### src/rtl/fnd_pkg.sv
// Shared constants for the seven-segment scan controller: active-high
// segment patterns, segment bit positions and the output polarity helper.
package fnd_pkg;

    // Bit positions inside the 8-bit {dp,g,f,e,d,c,b,a} segment bus
    localparam int SEG_POS_A  = 0;
    localparam int SEG_POS_G  = 6;
    localparam int SEG_POS_DP = 7;

    // Active-high patterns {g,f,e,d,c,b,a}
    localparam logic [6:0] SEG_0    = 7'h3F;
    localparam logic [6:0] SEG_1    = 7'h06;
    localparam logic [6:0] SEG_2    = 7'h5B;
    localparam logic [6:0] SEG_3    = 7'h4F;
    localparam logic [6:0] SEG_4    = 7'h66;
    localparam logic [6:0] SEG_5    = 7'h6D;
    localparam logic [6:0] SEG_6    = 7'h7D;
    localparam logic [6:0] SEG_7    = 7'h07;
    localparam logic [6:0] SEG_8    = 7'h7F;
    localparam logic [6:0] SEG_9    = 7'h6F;
    localparam logic [6:0] SEG_A    = 7'h77;
    localparam logic [6:0] SEG_B    = 7'h7C;
    localparam logic [6:0] SEG_C    = 7'h39;
    localparam logic [6:0] SEG_D    = 7'h5E;
    localparam logic [6:0] SEG_E    = 7'h79;
    localparam logic [6:0] SEG_F    = 7'h71;
    localparam logic [6:0] SEG_DASH = 7'h40;

    // Map an active-high segment byte onto the pin polarity of the board
    function automatic logic [7:0] seg_polarity(input logic [7:0] seg,
                                                input logic       active_low);
        return active_low ? ~seg : seg;
    endfunction

endpackage

### src/rtl/bcd_to_seg.sv
// Nibble to active-high seven-segment pattern. Values above 9 show A-F
// when HEX_EN is set, otherwise a lone centre bar.
module bcd_to_seg
    import fnd_pkg::*;
#(
    parameter int HEX_EN = 1
) (
    input  logic [3:0] nib,
    output logic [6:0] seg
);

    localparam logic HEX = (HEX_EN != 0);

    // Pure lookup; dash is the fall-back for every non-decimal value
    always_comb begin
        seg = SEG_DASH;
        case (nib)
            4'h0: seg = SEG_0;
            4'h1: seg = SEG_1;
            4'h2: seg = SEG_2;
            4'h3: seg = SEG_3;
            4'h4: seg = SEG_4;
            4'h5: seg = SEG_5;
            4'h6: seg = SEG_6;
            4'h7: seg = SEG_7;
            4'h8: seg = SEG_8;
            4'h9: seg = SEG_9;
            4'hA: seg = HEX ? SEG_A : SEG_DASH;
            4'hB: seg = HEX ? SEG_B : SEG_DASH;
            4'hC: seg = HEX ? SEG_C : SEG_DASH;
            4'hD: seg = HEX ? SEG_D : SEG_DASH;
            4'hE: seg = HEX ? SEG_E : SEG_DASH;
            4'hF: seg = HEX ? SEG_F : SEG_DASH;
            default: seg = SEG_DASH;
        endcase
    end

endmodule

### src/rtl/fnd_scan_controller.sv
// Multiplexed seven-segment scan controller. A slot prescaler walks a digit
// index across NUM_DIGITS; each slot opens with BLANK_CYC dark cycles to
// stop ghosting while the common lines swap, then lights one digit with the
// pattern captured at the start of the slot.
module fnd_scan_controller
    import fnd_pkg::*;
#(
    parameter int NUM_DIGITS = 4,
    parameter int SCAN_DIV   = 100000,
    parameter int BLANK_CYC  = 2,
    parameter int HEX_EN     = 1,
    parameter int ACTIVE_LOW = 1
) (
    input  logic                      i_clk,
    input  logic                      i_rst_n,
    input  logic                      i_en,
    input  logic [4*NUM_DIGITS-1:0]   i_bcd,
    input  logic [NUM_DIGITS-1:0]     i_dp,
    input  logic                      i_blank_lz,
    output logic [NUM_DIGITS-1:0]     o_digit,
    output logic [7:0]                o_seg,
    output logic                      o_frame_tick
);

    localparam int   CNT_W   = $clog2(SCAN_DIV);
    localparam int   IDX_W   = $clog2(NUM_DIGITS);
    localparam logic OFF_LVL = (ACTIVE_LOW != 0);

    logic [CNT_W-1:0]                cnt;
    logic [IDX_W-1:0]                idx;
    logic                            cnt_last;
    logic                            idx_last;

    logic [NUM_DIGITS-1:0][3:0]      nib;
    logic [NUM_DIGITS-1:0][6:0]      pat;
    logic [NUM_DIGITS-1:0]           lz_blank;
    logic                            all_zero;

    logic [6:0]                      snap_pat;
    logic                            snap_dp;
    logic                            snap_blank;

    logic [NUM_DIGITS-1:0]           dig_next;
    logic [7:0]                      seg_next;
    logic                            tick_next;

    assign nib      = i_bcd;
    assign cnt_last = (cnt == CNT_W'(SCAN_DIV - 1));
    assign idx_last = (idx == IDX_W'(NUM_DIGITS - 1));

    // One decoder per digit; the decoded pattern is what gets captured, so
    // the selected lane only needs a mux at snapshot time.
    for (genvar g = 0; g < NUM_DIGITS; g++) begin : g_lane
        bcd_to_seg #(.HEX_EN(HEX_EN)) u_dec (
            .nib (nib[g]),
            .seg (pat[g])
        );
    end

    // Leading-zero suppression: digit k goes dark when it and every digit
    // above it are zero. Digit 0 always shows so a zero value reads "0".
    always_comb begin
        lz_blank = '0;
        all_zero = 1'b1;
        for (int k = NUM_DIGITS - 1; k >= 1; k--) begin
            all_zero    = all_zero && (nib[k] == 4'h0);
            lz_blank[k] = i_blank_lz && all_zero;
        end
    end

    // Slot prescaler and digit index; disable parks both at zero so a
    // re-enable always restarts from digit 0 with a blank phase.
    always_ff @(posedge i_clk or negedge i_rst_n) begin
        if (!i_rst_n) begin
            cnt <= '0;
            idx <= '0;
        end else if (!i_en) begin
            cnt <= '0;
            idx <= '0;
        end else if (cnt_last) begin
            cnt <= '0;
            idx <= idx_last ? '0 : idx + IDX_W'(1);
        end else begin
            cnt <= cnt + CNT_W'(1);
        end
    end

    // Capture the selected digit at slot start so input changes mid-slot
    // cannot tear the displayed character.
    always_ff @(posedge i_clk or negedge i_rst_n) begin
        if (!i_rst_n) begin
            snap_pat   <= '0;
            snap_dp    <= 1'b0;
            snap_blank <= 1'b0;
        end else if (i_en && (cnt == '0)) begin
            snap_pat   <= pat[idx];
            snap_dp    <= i_dp[idx];
            snap_blank <= lz_blank[idx];
        end
    end

    // Active-high view of the next output state; dp survives blanking.
    always_comb begin
        dig_next  = '0;
        seg_next  = '0;
        tick_next = i_en && cnt_last && idx_last;
        if (i_en && (cnt >= CNT_W'(BLANK_CYC))) begin
            dig_next = NUM_DIGITS'(1) << idx;
            seg_next[SEG_POS_DP]           = snap_dp;
            seg_next[SEG_POS_G:SEG_POS_A]  = snap_blank ? 7'h00 : snap_pat;
        end
    end

    // Registered pins; reset drives the "all off" level asynchronously.
    always_ff @(posedge i_clk or negedge i_rst_n) begin
        if (!i_rst_n) begin
            o_digit      <= {NUM_DIGITS{OFF_LVL}};
            o_seg        <= seg_polarity(8'h00, OFF_LVL);
            o_frame_tick <= 1'b0;
        end else begin
            o_digit      <= dig_next ^ {NUM_DIGITS{OFF_LVL}};
            o_seg        <= seg_polarity(seg_next, OFF_LVL);
            o_frame_tick <= tick_next;
        end
    end

endmodule

### config.mk
export PLATFORM = asap7
export DESIGN_NAME = fnd_scan_controller
export DESIGN_NICKNAME = d
export VERILOG_FILES = /design/src/rtl/fnd_pkg.sv /design/src/rtl/bcd_to_seg.sv /design/src/rtl/fnd_scan_controller.sv
export SDC_FILE = /design/constraint.sdc
export NUM_CORES = 1
export LEC_CHECK = 0
export BUFFER_PORTS_ARGS = -buffer_cell BUFx2_ASAP7_75t_R
export CORE_AREA = 0.5 0.5 12.6 12.8
export CORNER = WC
export CTS_CLUSTER_DIAMETER = 10
export CTS_CLUSTER_SIZE = 30
export DETAILED_ROUTE_END_ITERATION = 6
export DIE_AREA = 0 0 13.1 13.3
export HOLD_SLACK_MARGIN = 5.0
export SYNTH_ARGS = -nofsm -noshare
export SYNTH_HDL_FRONTEND = slang
export SYNTH_HIERARCHICAL = 1
export SYNTH_MINIMUM_KEEP_SIZE = 0
export SYNTH_SLANG_ARGS = --single-unit
### constraint.sdc
# times in ps, capacitances in fF
create_clock -name i_clk -period 540 [get_ports i_clk]
set_input_delay 27 -clock i_clk [delete_from_list [all_inputs] [get_ports i_clk]]
set_output_delay 27 -clock i_clk [all_outputs]
set_load 0.5 [all_outputs]
=== Word-level counts from Yosys, hierarchy flattened ===
Memories as Yosys holds them, arrays and structs flattened.
Index checks and enable logic that the tools add are counted.

* Equality and inequality tests: 3
* Shift operators: 1
* Multiplexer cells: 14
* Multiply operators: 0
* Bitwise gates (word level): 2
* Magnitude comparators: 2
* Divide/modulo/power cells: 0
* Add/subtract/negate cells: 2
* Reduce and logical (&&, ||, !) cells: 13

{| class="wikitable"
|+ Operators with widths
! kind !! number
|-
| $mux 17 || 2
|-
| $add 17x1->17 const B || 1
|-
| $eq 17x17->1 const B || 1
|-
| $ge 17x2->1 const B || 1
|-
| $logic_not 17->1 || 1
|-
| $bmux 7 s2 || 1
|-
| $mux 7 || 2
|-
| $logic_not 4->1 || 3
|-
| $logic_and 1x1->1 || 9
|-
| $mux 8 || 1
|-
| $not 8->8 || 1
|-
| $mux 2 || 3
|-
| $bmux 1 s2 || 2
|-
| $mux 4 || 1
|-
| $not 4->4 || 1
|-
| $shl 1x2->4 const A || 1
|-
| $lt 2x3->1 const B || 1
|-
| $add 2x1->2 const B || 1
|-
| $eq 2x2->1 const B || 1
|-
| $mux 1 || 2
|-
| $ne 2x1->1 const B || 1
|}

* Memories kept: 4
* Input port bits: 24
* Memory bits (writable): 0
* Bits in registers: 41
* Latch bits: 0
* ROM bits: 448
* Word-level logic and storage cells: 49
* Output and inout bits: 13

{| class="wikitable"
|+ Memory list
! name !! words !! width !! rd ports !! clocked after Yosys merged registers in !! wr ports !! line !! source
|-
| (name not given) || 16 || 7 || 1 || 0 || 0 || bcd_to_seg.sv:17 || <nowiki>case (nib)</nowiki>
|-
| (name not given) || 16 || 7 || 1 || 0 || 0 || bcd_to_seg.sv:17 ||
|-
| (name not given) || 16 || 7 || 1 || 0 || 0 || bcd_to_seg.sv:17 ||
|-
| (name not given) || 16 || 7 || 1 || 0 || 0 || bcd_to_seg.sv:17 ||
|}

=== Longest topological paths before layout ===
Gate-level depths: netlist of run 1.

* Depth after elaboration: 6
* Depth in mapped cells: 9
* Mapped depth without buffers: 7

=== Hierarchy ===
The synthesis of run 1 kept the hierarchy.

{| class="wikitable"
|+ By module, submodules not included
! module !! area an instance (um2) !! times used !! cells each !! sequential area each (um2)
|-
| fnd_scan_controller || 35.386 || 1 || 238 || 15.542
|-
| bcd_to_seg (g_lane[1].u_dec ...) || 3.528 || 3 || 36 || 0.000
|-
| bcd_to_seg (g_lane[0].u_dec) || 3.762 || 1 || 34 || 0.000
|}

=== Least setup slack after synthesis of run 1 ===
OpenSTA, ideal clock, no wires.

* Path type: flip-flop to flip-flop
* Start: register cnt[1]
* End: register cnt[11]
* Buffers on the path: 3
* Arrival: 421.0 ps
* Cell stages (with the launch flop): 8
* Slack: 86.1 ps
* Clock period less this slack: 453.9 ps
* Data required time: 507.0 ps
* Library setup time: 33.0 ps
* Path through: DFFASRHQNx1 > OR5x1 > BUFx6f > OR5x1 > BUFx6f > OAI21x1 > OA211x2 > BUFx3

* Word-level cells in the longest chain between the ends: 3
* Elaborated cells between the ends (all ways): 4
* Classes of those cells: add/sub: 1; eq/ne: 1; mux: 2

{| class="wikitable"
|+ Ends and longest elaborated chain
! element !! line !! source
|-
| from (decl) || fnd_scan_controller.sv:29 || <nowiki>logic [CNT_W-1:0] cnt;</nowiki>
|-
| from (signal assigned) || fnd_scan_controller.sv:84 || <nowiki>cnt <= cnt + CNT_W'(1);</nowiki>
|-
| $add 17x1->17 or $eq 17x17->1 (tied branches) || fnd_scan_controller.sv:84, fnd_scan_controller.sv:48 ||
|-
| $mux 17 * || fnd_scan_controller.sv:80 || <nowiki>end else if (cnt_last) begin</nowiki>
|-
| $mux 17 * || fnd_scan_controller.sv:77 || <nowiki>end else if (!i_en) begin</nowiki>
|}

Every way passes the cells marked *; elsewhere a longest branch is shown, timed or not.
A chain may end at the register's enable or synchronous reset.

=== Final worst setup path of run 1 ===
* Start: register cnt[1]
* End: register cnt[10]

The elaborated chain is that of the path after synthesis.

==> run_results.csv, run 1 <==
group,metric,value,unit
placed_design,portBuffers,36,
logic_synthesis,syn_inst,380,
logic_synthesis,yosys_warnings,36,
critical_path,criticalPathCategory,"reg2reg",
critical_path,end_kind,"flop",
clocking,cts_htree_levels,2,
grt,grt-busiest-layer,"M2",
timing,setup_ws,95.7,ps
clocking,clk_transition_reported_paths,39,ps
critical_path,cp_slowest_cell,"DFFASRHQNx1",
floorplan,die_area,174,µm²
drt,vias,3601,
critical_path,critPathRequiredTime,595,ps
logic_synthesis,yosysTopAreaCell,"DFFASRHQNx1",
layout,drive_gt1_share,35.0,%
logic_synthesis,async_flop_share,100,%
timing,tns,0,ps
timing,max_freq,2.25,GHz
timing,skew,5.34,ps
logic_synthesis,synth_cell_types,38,
power,p_switching,51.2,µW
logic_synthesis,synth_ff_type,"DFFASRHQNx1",
drt,wl_per_cell,1.66,µm
floorplan,io_pins,37,
timing,setup_violations,0,
drt,antenna_left,0,
grt,grt_use_total,6.41,%
clocking,cts-root-buf,"BUFx4",
layout,areaGrowthSynthToFinish,10.4,%
timing,rsz0062_at_grt,"false",
floorplan,die_w,13.1,µm
grt,grt_max_degree,31,
timing,slew_headroom,44.8,%
logic_synthesis,seq_area_frac_synth,31.3,%
timing,fin_crit_sh,82.3,%
critical_path,crit_chain,"OR5x1 > OR5x1 > XOR2x2 > AND2x2",
clocking,cts.sinks,41,
logic_synthesis,synth_area,49.7,µm²
timing,slew_violations,0,
timing,tightestPinTransition,177,ps
logic_synthesis,synth_top_area_share,31.3,%
power,p_int,93.8,µW
critical_path,arrival,499,ps
floorplan,start_util,34.0,%
drt,wl,885,µm
floorplan,rows,45,
placed_design,gp_congestion,0.496,
layout,fillers,707,
grt,use_m4,1.20,%
clocking,cts_buffers,5,
layout,nets,466,
grt,use_m2,16.4,%
timing,whs,6.78,ps
drt,post-route-drc-count,0,
floorplan,core_area,146,µm²
power,leakagePower,0.540,µW
critical_path,start_kind,"flop",
min_path,min_path_type,"in2async",
grt,grt_overflow,0,
power,swShare,35.1,%
timing,finalHoldViolCount,0,
power,p_comb_share,30.8,%
placed_design,place_ws,101,ps
clocking,clk_latency,82,ps
placed_design,hpwlAfterDp,669,µm
timing,period_needed,444,ps
critical_path,crit_fanout,7,
power,powerDensity,2650,nW/µm²
drt,first_pass_iters,4,
power,power.share.clock,27.4,%
power,seqPwrFrac,41.8,%
floorplan,die_h,13.3,µm
run,maxCapViolations,0,
grt,grtUsagem3,12.2,%
layout,diodes,0,
drt,drt_iter0_markers,48,
power,peakVddDrop,1.03,mV
logic_synthesis,avgSynthCellArea,0.131,µm²
clocking,clk_path_buf_depth,2,
logic_synthesis,synthTopCellsByArea,"DFFASRHQNx1, OR3x1, OA211x2",
outcome,status,"completed",
clocking,cts_tree,"built",
grt,grt_pass1_wl,1.48,mm
grt,grt_pass1_vias,3157,
critical_path,max_stage_delay,124,ps
critical_path,cpMostUsedCell,"OR5x1",
drt,via_per_inst,6.76,
logic_synthesis,synth-seq-cells,41,
==> power groups by stage <==
stage                     clock network [µW]  registers, µW  logic (µW)
final                                   39.9           60.8        44.9
after global routing                    42.9           61.1        47.5
after CTS                               40.6           60.9        45.1
after detailed placement                   0           62.4        44.4
after global placement                     0           62.3        44.1
after floorplan                            0           61.8        39.3
==> path summary, 6_finish.rpt <==
kind	slack [ps]	endpoint	startpoint	cells after the start
worst max-delay path	96	cnt[10]	cnt[1]	4
worst min-delay path	7	o_seg[2]	i_rst_n	3
worst max register to register	96	cnt[10]	cnt[1]	4
worst min register to register	105	cnt[14]	cnt[14]	1
max in group asynchronous	410	cnt[7]	i_rst_n	4
min in group i_clk	13	cnt[8]	i_en	3
==> cell type report <==
class | instances | area, µm² | share of cell area (%)
inverter | 48 | 2.29 | 4.17
timing repair buffer | 47 | 3.43 | 6.24
clock buffer | 5 | 0.510 | 0.929
tap | 90 | 2.62 | 4.78
sequential | 41 | 15.5 | 28.3
tie | 41 | 1.79 | 3.27
clock inverter | 3 | 0.262 | 0.478
multi-input combinational | 258 | 28.5 | 51.8
==> critical path, delay by kind of cell, from the launching register on <==
family | cells | cell delay, ps
and+or+nand+nor | 3 | 226
DFF | 1 | 124
xor gates and xnor gates | 1 | 67
==> stage by stage <==
stage / std cells / instance area, µm² / power, µW / util (%)
floorplan: 420 / 51.5 / 101 / -
global route: 533 / 54.9 / 152 / 37.5
finish: 533 / 54.9 / 146 / 37.5
detailed placement: 520 / 53.8 / 107 / 36.8
CTS: 533 / 54.9 / 147 / 37.5
global placement: 520 / 53.8 / 106 / 36.8
==> metal layers <==
metal,up-vias,wire length (µm),share of wire (%)
M7,-,0,0
M6,0,0,0
M5,0,21,2.4
M4,17,67,7.6
M3,166,436,49
M2,1988,359,41
M1,1430,-,-
==> cell usage after synthesis (10+ instances only) <==
| cell | count |
|---|---|
| INVx1 | 43 |
| OAI21x1 | 21 |
| OR3x1 | 46 |
| AO31x2 | 12 |
| OA211x2 | 29 |
| OR4x1 | 14 |
| BUFx2 | 11 |
| OR2x2 | 12 |
| AND3x1 | 17 |
| OA21x2 | 11 |
| BUFx6f | 10 |
| AO21x1 | 13 |
| DFFASRHQNx1 | 41 |
| NAND2x1 | 23 |
==> state kept, by name, summed over array words and instances, names as in the netlist <==
| name | cells |
|---|---|
| cnt | 17 |
| idx | 2 |
| o_digit | 4 |
| o_frame_tick | 1 |
| o_seg | 8 |
| snap_blank | 1 |
| snap_dp | 1 |
| snap_pat | 7 |
==> layout by cell type (no fill, tap or decap), drive strengths merged <==
cell type	n
MAJ	4
NOR3	3
INV	51
BUF	52
OAI21	21
AO221	1
TIEHI	41
NAND3	3
OA31	2
OA21	11
OR3	46
NOR2	5
OA22	1
AND3	18
AND4	6
OA211	29
DFFASRHQN	41
AND5	1
OR2	13
NAND2	23
AO31	12
OR5	5
XOR2	7
AOI21	5
AND2	7
OR4	21
AOI211	1
AO21	13
==> what timing repair did <==
action,CTS,global route
endpoints found under the hold margin,34,0
endpoints found under the setup margin,0,0
resized for setup,0,0
setup buffers,0,0
hold buffers,5,0
==> kinds of logic after synthesis <==
family / after synthesis / share of synthesized area, %
flip-flops: 41 / 31.3
other: 1 / 0.0880
AO/OA/AOI/OAI: 96 / 24.9
XOR/XNOR: 7 / 2.26
adder cells (fa/ha/maj): 4 / 1.06
AND/OR/NAND/NOR: 151 / 29.0
buffers and inverters: 80 / 11.4
Power figures use the tool's default switching activity.
==> inputs of run 2 (changes only) <==
clock period = 425 ps   (was 540 ps; I/O delays follow)
==> run_results.csv, run 2 (synthesis gave the netlist of run 1 again) <==
group,metric,value,unit
layout,largest_register_ffs,17,
timing,setup_ws,26.5,ps
power,swShare,33.2,%
placed_design,place_ws,30.4,ps
timing,rsz0062_at_grt,"false",
layout,nets,476,
clocking,post_cts_resized,0,
layout,fin_util,38.2,%
clocking,cts_tree,"built",
timing,slew_headroom,21.2,%
timing,fin_crit_sh,93.8,%
power,powerDensity,3400,nW/µm²
floorplan,die_w,13.1,µm
layout,regMostFlops,"cnt",
timing,tightestPinTransition,252,ps
timing,skew,5.96,ps
grt,grt_overflow,0,
layout,reg_top3,"cnt x17, o_seg x8, snap_pat x7",
drt,wl_m2,375,µm
drt,wl,888,µm
timing,setup_violations,0,
layout,layout_commonest_cell,"BUFx2",
clocking,cts.sinks,41,
grt,grt_use_total,6.47,%
layout,fin_cells,543,
critical_path,reg2reg_depth,5,
drt,wl_per_cell,1.64,µm
critical_path,critPathRequiredTime,504,ps
placed_design,placed_cells,532,
clocking,clk_transition_reported_paths,35,ps
drt,route.m4.wl,52,µm
floorplan,rows,45,
timing,finalHoldViolCount,0,
floorplan,core_area,146,µm²
floorplan,die_h,13.3,µm
layout,diodes,0,
clocking,cts_buffers,5,
timing,max_freq,2.51,GHz
power,seqPwrFrac,40.4,%
grt,grt_pass1_vias,3172,
power,peakVddDrop,1.36,mV
timing,slew_violations,0,
critical_path,criticalPathCategory,"reg2reg",
clocking,cts-root-buf,"BUFx4",
clocking,clk_latency,82,ps
min_path,min_path_type,"in2async",
grt,grt_pass1_wl,1.48,mm
grt,grt_max_degree,34,
floorplan,die_area,174,µm²
placed_design,portBuffers,36,
layout,layout_common_cells,"BUFx2, OR3x1, INVx1",
power,power.share.clock,29.0,%
clocking,cts_htree_levels,2,
drt,vias,3561,
power,finalPower,190,µW
critical_path,start_kind,"flop",
drt,wl_m3,432,µm
drt,via_per_inst,6.56,
floorplan,start_util,34.0,%
drt,drt_iter0_markers,47,
outcome,status,"completed",
drt,post-route-drc-count,0,
drt,first_pass_iters,2,
layout,drive_gt1_share,36.4,%
power,leakagePower,0.566,µW
drt,antenna_left,0,
critical_path,end_kind,"flop",
critical_path,crit_fanout,4,
placed_design,gp_congestion,0.504,
timing,period_needed,399,ps
layout,areaGrowthSynthToFinish,12.3,%
placed_design,hpwlAfterDp,674,µm
floorplan,io_pins,37,
run,maxCapViolations,0,
layout,fillers,738,
power,p_int,126,µW
critical_path,arrival,477,ps
power,p_switching,63.1,µW
power,p_comb_share,30.6,%
clocking,clk_path_buf_depth,2,
## run 2: power groups by stage
| stage | Sequential [µW] | Combinational (µW) | Clock, µW |
|---|---|---|---|
| detailed placement | 78.6 | 57.8 | 0 |
| global placement | 78.6 | 57.5 | 0 |
| finish | 76.7 | 58.1 | 54.9 |
| CTS | 76.7 | 58.4 | 56.5 |
| global route | 76.9 | 61.5 | 59.0 |
| floorplan | 78.5 | 49.8 | 0 |
## run 2: layer usage
| metal | track usage, % | share of wire, % |
|---|---|---|
| M2 | 16.5 | 42 |
| M3 | 12.1 | 49 |
| M4 | 1.01 | 5.9 |
| M5 | 2.09 | 3.0 |
| M6 | 0 | 0 |
| M7 | 0 | 0 |
## run 2: path summary, 6_finish.rpt
check | endpoint | start | slack [ps]
worst max-delay path | cnt[16] | cnt[4] | 26
worst min-delay path | snap_pat[4] | i_rst_n | 8
worst max register to register | cnt[16] | cnt[4] | 26
worst min register to register | o_seg[7] | snap_dp | 107
max in group asynchronous | snap_pat[1] | i_rst_n | 268
min in group i_clk | cnt[6] | i_en | 9
## run 2: through the flow
stage / hold slack, ps / TNS, ps / instance area [µm²]
floorplan: -21.6 / -67.1 / 51.5
global placement: 76.5 / 0 / 54.8
detailed placement: 78.4 / 0 / 54.8
CTS: 7.20 / 0 / 55.9
global route: 9.17 / 0 / 55.9
finish: 7.51 / 0 / 55.9
## run 2: worst max-delay path: stages, from the launching register on
cell         delay, ps
DFFASRHQNx1         95
OR5x1               82
OR5x1               95
BUFx2               49
OA31x2              38
OA21x2              36
## run 2: repair_timing
item,CTS,global route
setup buffers,0,0
hold buffers,3,0
hold endpoints to repair,29,0
## run 2: area by class of cell
type,count,area [µm²],share of cell area [%]
inverter,48,2.29,4.10
tap,90,2.62,4.70
timing repair buffer,57,4.30,7.70
multi-input combinational,258,28.5,50.9
sequential,41,15.5,27.8
clock inverter,2,0.146,0.261
tie,41,1.79,3.21
clock buffer,6,0.714,1.28
==> inputs of run 3 (changes only) <==
CORE_AREA = 0.5 0.5 11.6 11.8   (was 0.5 0.5 12.6 12.8)
DIE_AREA = 0 0 12.1 12.3   (was 0 0 13.1 13.3)
MAX_ROUTING_LAYER = M5   (was unset)
PLACE_DENSITY_LB_ADDON = 0.2   (was unset)
SYNTH_HIERARCHICAL = unset   (was 1)
SYNTH_MINIMUM_KEEP_SIZE = unset   (was 0)
==> run_results.csv, run 3 <==
group,metric,value,unit
timing,rsz0062_at_grt,"true",
timing,slew_violations,0,
placed_design,gp_congestion,0.597,
power,peakVddDrop,2.00,mV
timing,setup_ws,-74.0,ps
layout,fillers,660,
drt,antenna_left,0,
logic_synthesis,yosysTopAreaCell,"DFFASRHQNx1",
timing,tightestPinTransition,124,ps
critical_path,critPathRequiredTime,477,ps
clocking,cts-root-buf,"BUFx4",
floorplan,die_h,12.3,µm
grt,grt_use_total,9.02,%
clocking,clk_latency,80,ps
critical_path,arrival,551,ps
grt,grt_pass1_wl,1.36,mm
floorplan,core_area,122,µm²
layout,reg_top3,"cnt x17, o_seg x8, snap_pat x7",
logic_synthesis,yosys_warnings,1,
logic_synthesis,seq_area_frac_synth,37.0,%
logic_synthesis,avgSynthCellArea,0.128,µm²
logic_synthesis,synth_top_area_share,37.0,%
timing,setup_violations,15,
layout,diodes,0,
timing,max_freq,2.00,GHz
drt,wl,838,µm
layout,seq_area,15.5,µm²
logic_synthesis,synth_area,42.0,µm²
floorplan,die_w,12.1,µm
placed_design,portBuffers,36,
logic_synthesis,syn_inst,329,
floorplan,io_pins,37,
logic_synthesis,synth-seq-cells,41,
placed_design,placed_cells,498,
drt,vias,3295,
timing,period_needed,499,ps
critical_path,crit_fanout,3,
drt,first_pass_iters,3,
run,maxCapViolations,0,
drt,post-route-drc-count,0,
logic_synthesis,synthTopCellsByArea,"DFFASRHQNx1, OR3x1, AND3x1",
logic_synthesis,synthTopCellsByCount,"INVx1, DFFASRHQNx1, OR3x1, AND3x1, NAND2x1",
drt,drt_iter0_markers,76,
critical_path,start_kind,"flop",
drt,wl_per_cell,1.64,µm
critical_path,criticalPathCategory,"reg2reg",
layout,nets,454,
timing,skew,5.94,ps
logic_synthesis,async_flop_share,100,%
layout,layout_common_cells,"BUFx2, INVx1, DFFASRHQNx1, TIEHIx1, OR3x1",
grt,grt_overflow,0,
placed_design,hpwlAfterDp,665,µm
floorplan,start_util,34.4,%
outcome,violations,"setup timing",
layout,areaGrowthSynthToFinish,21.7,%
critical_path,reg2reg_depth,7,
clocking,cts_tree,"built",
layout,regMostFlops,"cnt",
timing,slew_headroom,61.3,%
floorplan,die_area,149,µm²
grt,grt_max_degree,19,
clocking,cts_htree_levels,2,
logic_synthesis,synth_most_common_cell,"INVx1",
min_path,min_path_type,"in2async",
placed_design,place_ws,-69.8,ps
clocking,clk_path_buf_depth,2,
clocking,clk_transition_reported_paths,34,ps
clocking,cts_buffers,5,
layout,multi_input_area,23.1,µm²
power,leakagePower,0.530,µW
grt,grt_pass1_vias,2953,
layout,layout_commonest_cell,"BUFx2",
layout,drive_gt1_share,38.1,%
clocking,cts.sinks,41,
timing,fin_crit_sh,117,%
floorplan,rows,41,
logic_synthesis,synth_cell_types,28,
timing,finalHoldViolCount,0,
outcome,status,"complete, but fails checks",
power,powerDensity,3450,nW/µm²
critical_path,end_kind,"flop",
critical_path,r2r_setup_slack,-74,ps
layout,fin_cells,512,
layout,largest_register_ffs,17,
logic_synthesis,synth_ff_type,"DFFASRHQNx1",
drt,via_per_inst,6.44,
==> run 3: cell types whose count changed after synthesis, moves of 8 or more <==
| cell | delta |
|---|---|
| BUFx6f | -10 |
| OA21x2 | +9 |
| OR3x1 | -16 |
| AO31x2 | -12 |
| BUFx2 | +8 |
| OAI21x1 | -18 |
| OA211x2 | -11 |
| OR4x1 | -8 |
| AND3x1 | +9 |
==> run 3: worst paths after layout <==
path / startpoint / endpoint
max: cnt[4] / cnt[15]
min: i_rst_n / o_digit[1]
max reg2reg: cnt[4] / cnt[15]
min reg2reg: snap_dp / snap_dp
max in group asynchronous: i_rst_n / cnt[16]
min in group i_clk: i_dp[2] / snap_dp
==> run 3: layout make-up <==
type	count	area share, %
multi-input cells	222	45.2
flip-flops and latches	41	30.4
repair buffers	73	10.7
well taps	82	4.68
inverters	46	4.00
tie cells	41	3.51
clock buffers	7	1.48
==> run 3: worst max-delay path, stage by stage, from the launching register on <==
cell and delay (ps):
DFFASRHQNx1 95, OR5x1 82, OR5x1 70, OR4x1 65, BUFx3 35, OR4x1 63
NAND2x1 20, AND3x1 40
==> run 3: power breakdown <==
part | switching [µW] | internal (µW)
Sequential | 3.13 | 72.8
Clock | 26.0 | 24.6
Combinational | 24.9 | 24.4
==> run 3: kinds of logic after synthesis <==
| family | Yosys count | synth area share, % |
|---|---|---|
| compound gates | 71 | 19.4 |
| xor+xnor | 11 | 4.20 |
| fa+ha+maj | 4 | 1.25 |
| buf+inv | 65 | 8.10 |
| flops | 41 | 37.0 |
| other cells | 1 | 0.104 |
| simple gates | 136 | 29.9 |
==> run 3: repair_timing <==
item | CTS | global route
hold endpoints to repair | 24 | 1
setup endpoints to repair | 19 | 24
pin swaps | 1 | 0
resized for setup | 3 | 3
setup buffers | 2 | 1
hold buffers | 4 | 1
==> run 3: layer usage <==
layer / global-route usage (%) / wire length, µm / up-vias
M1: - / - / 1316
M2: 17.5 / 370 / 1817
M3: 13.3 / 401 / 140
M4: 1.25 / 47 / 22
M5: 1.90 / 18 / 0
M6: - / 0 / 0
M7: - / 0 / -
==> run 3: per-stage QoR <==
step / instance area [µm²] / util, % / total power (µW) / setup TNS, ps / hold WS [ps]
detailed placement: 49.6 / 40.7 / 126 / -360 / 62.4
global placement: 49.6 / 40.7 / 126 / -288 / 61.6
CTS: 50.9 / 41.7 / 178 / -372 / 5.71
finish: 51.1 / 41.9 / 176 / -336 / 5.79
global route: 51.1 / 41.9 / 183 / -659 / 9.09
floorplan: 43.7 / - / 115 / -826 / -21.6
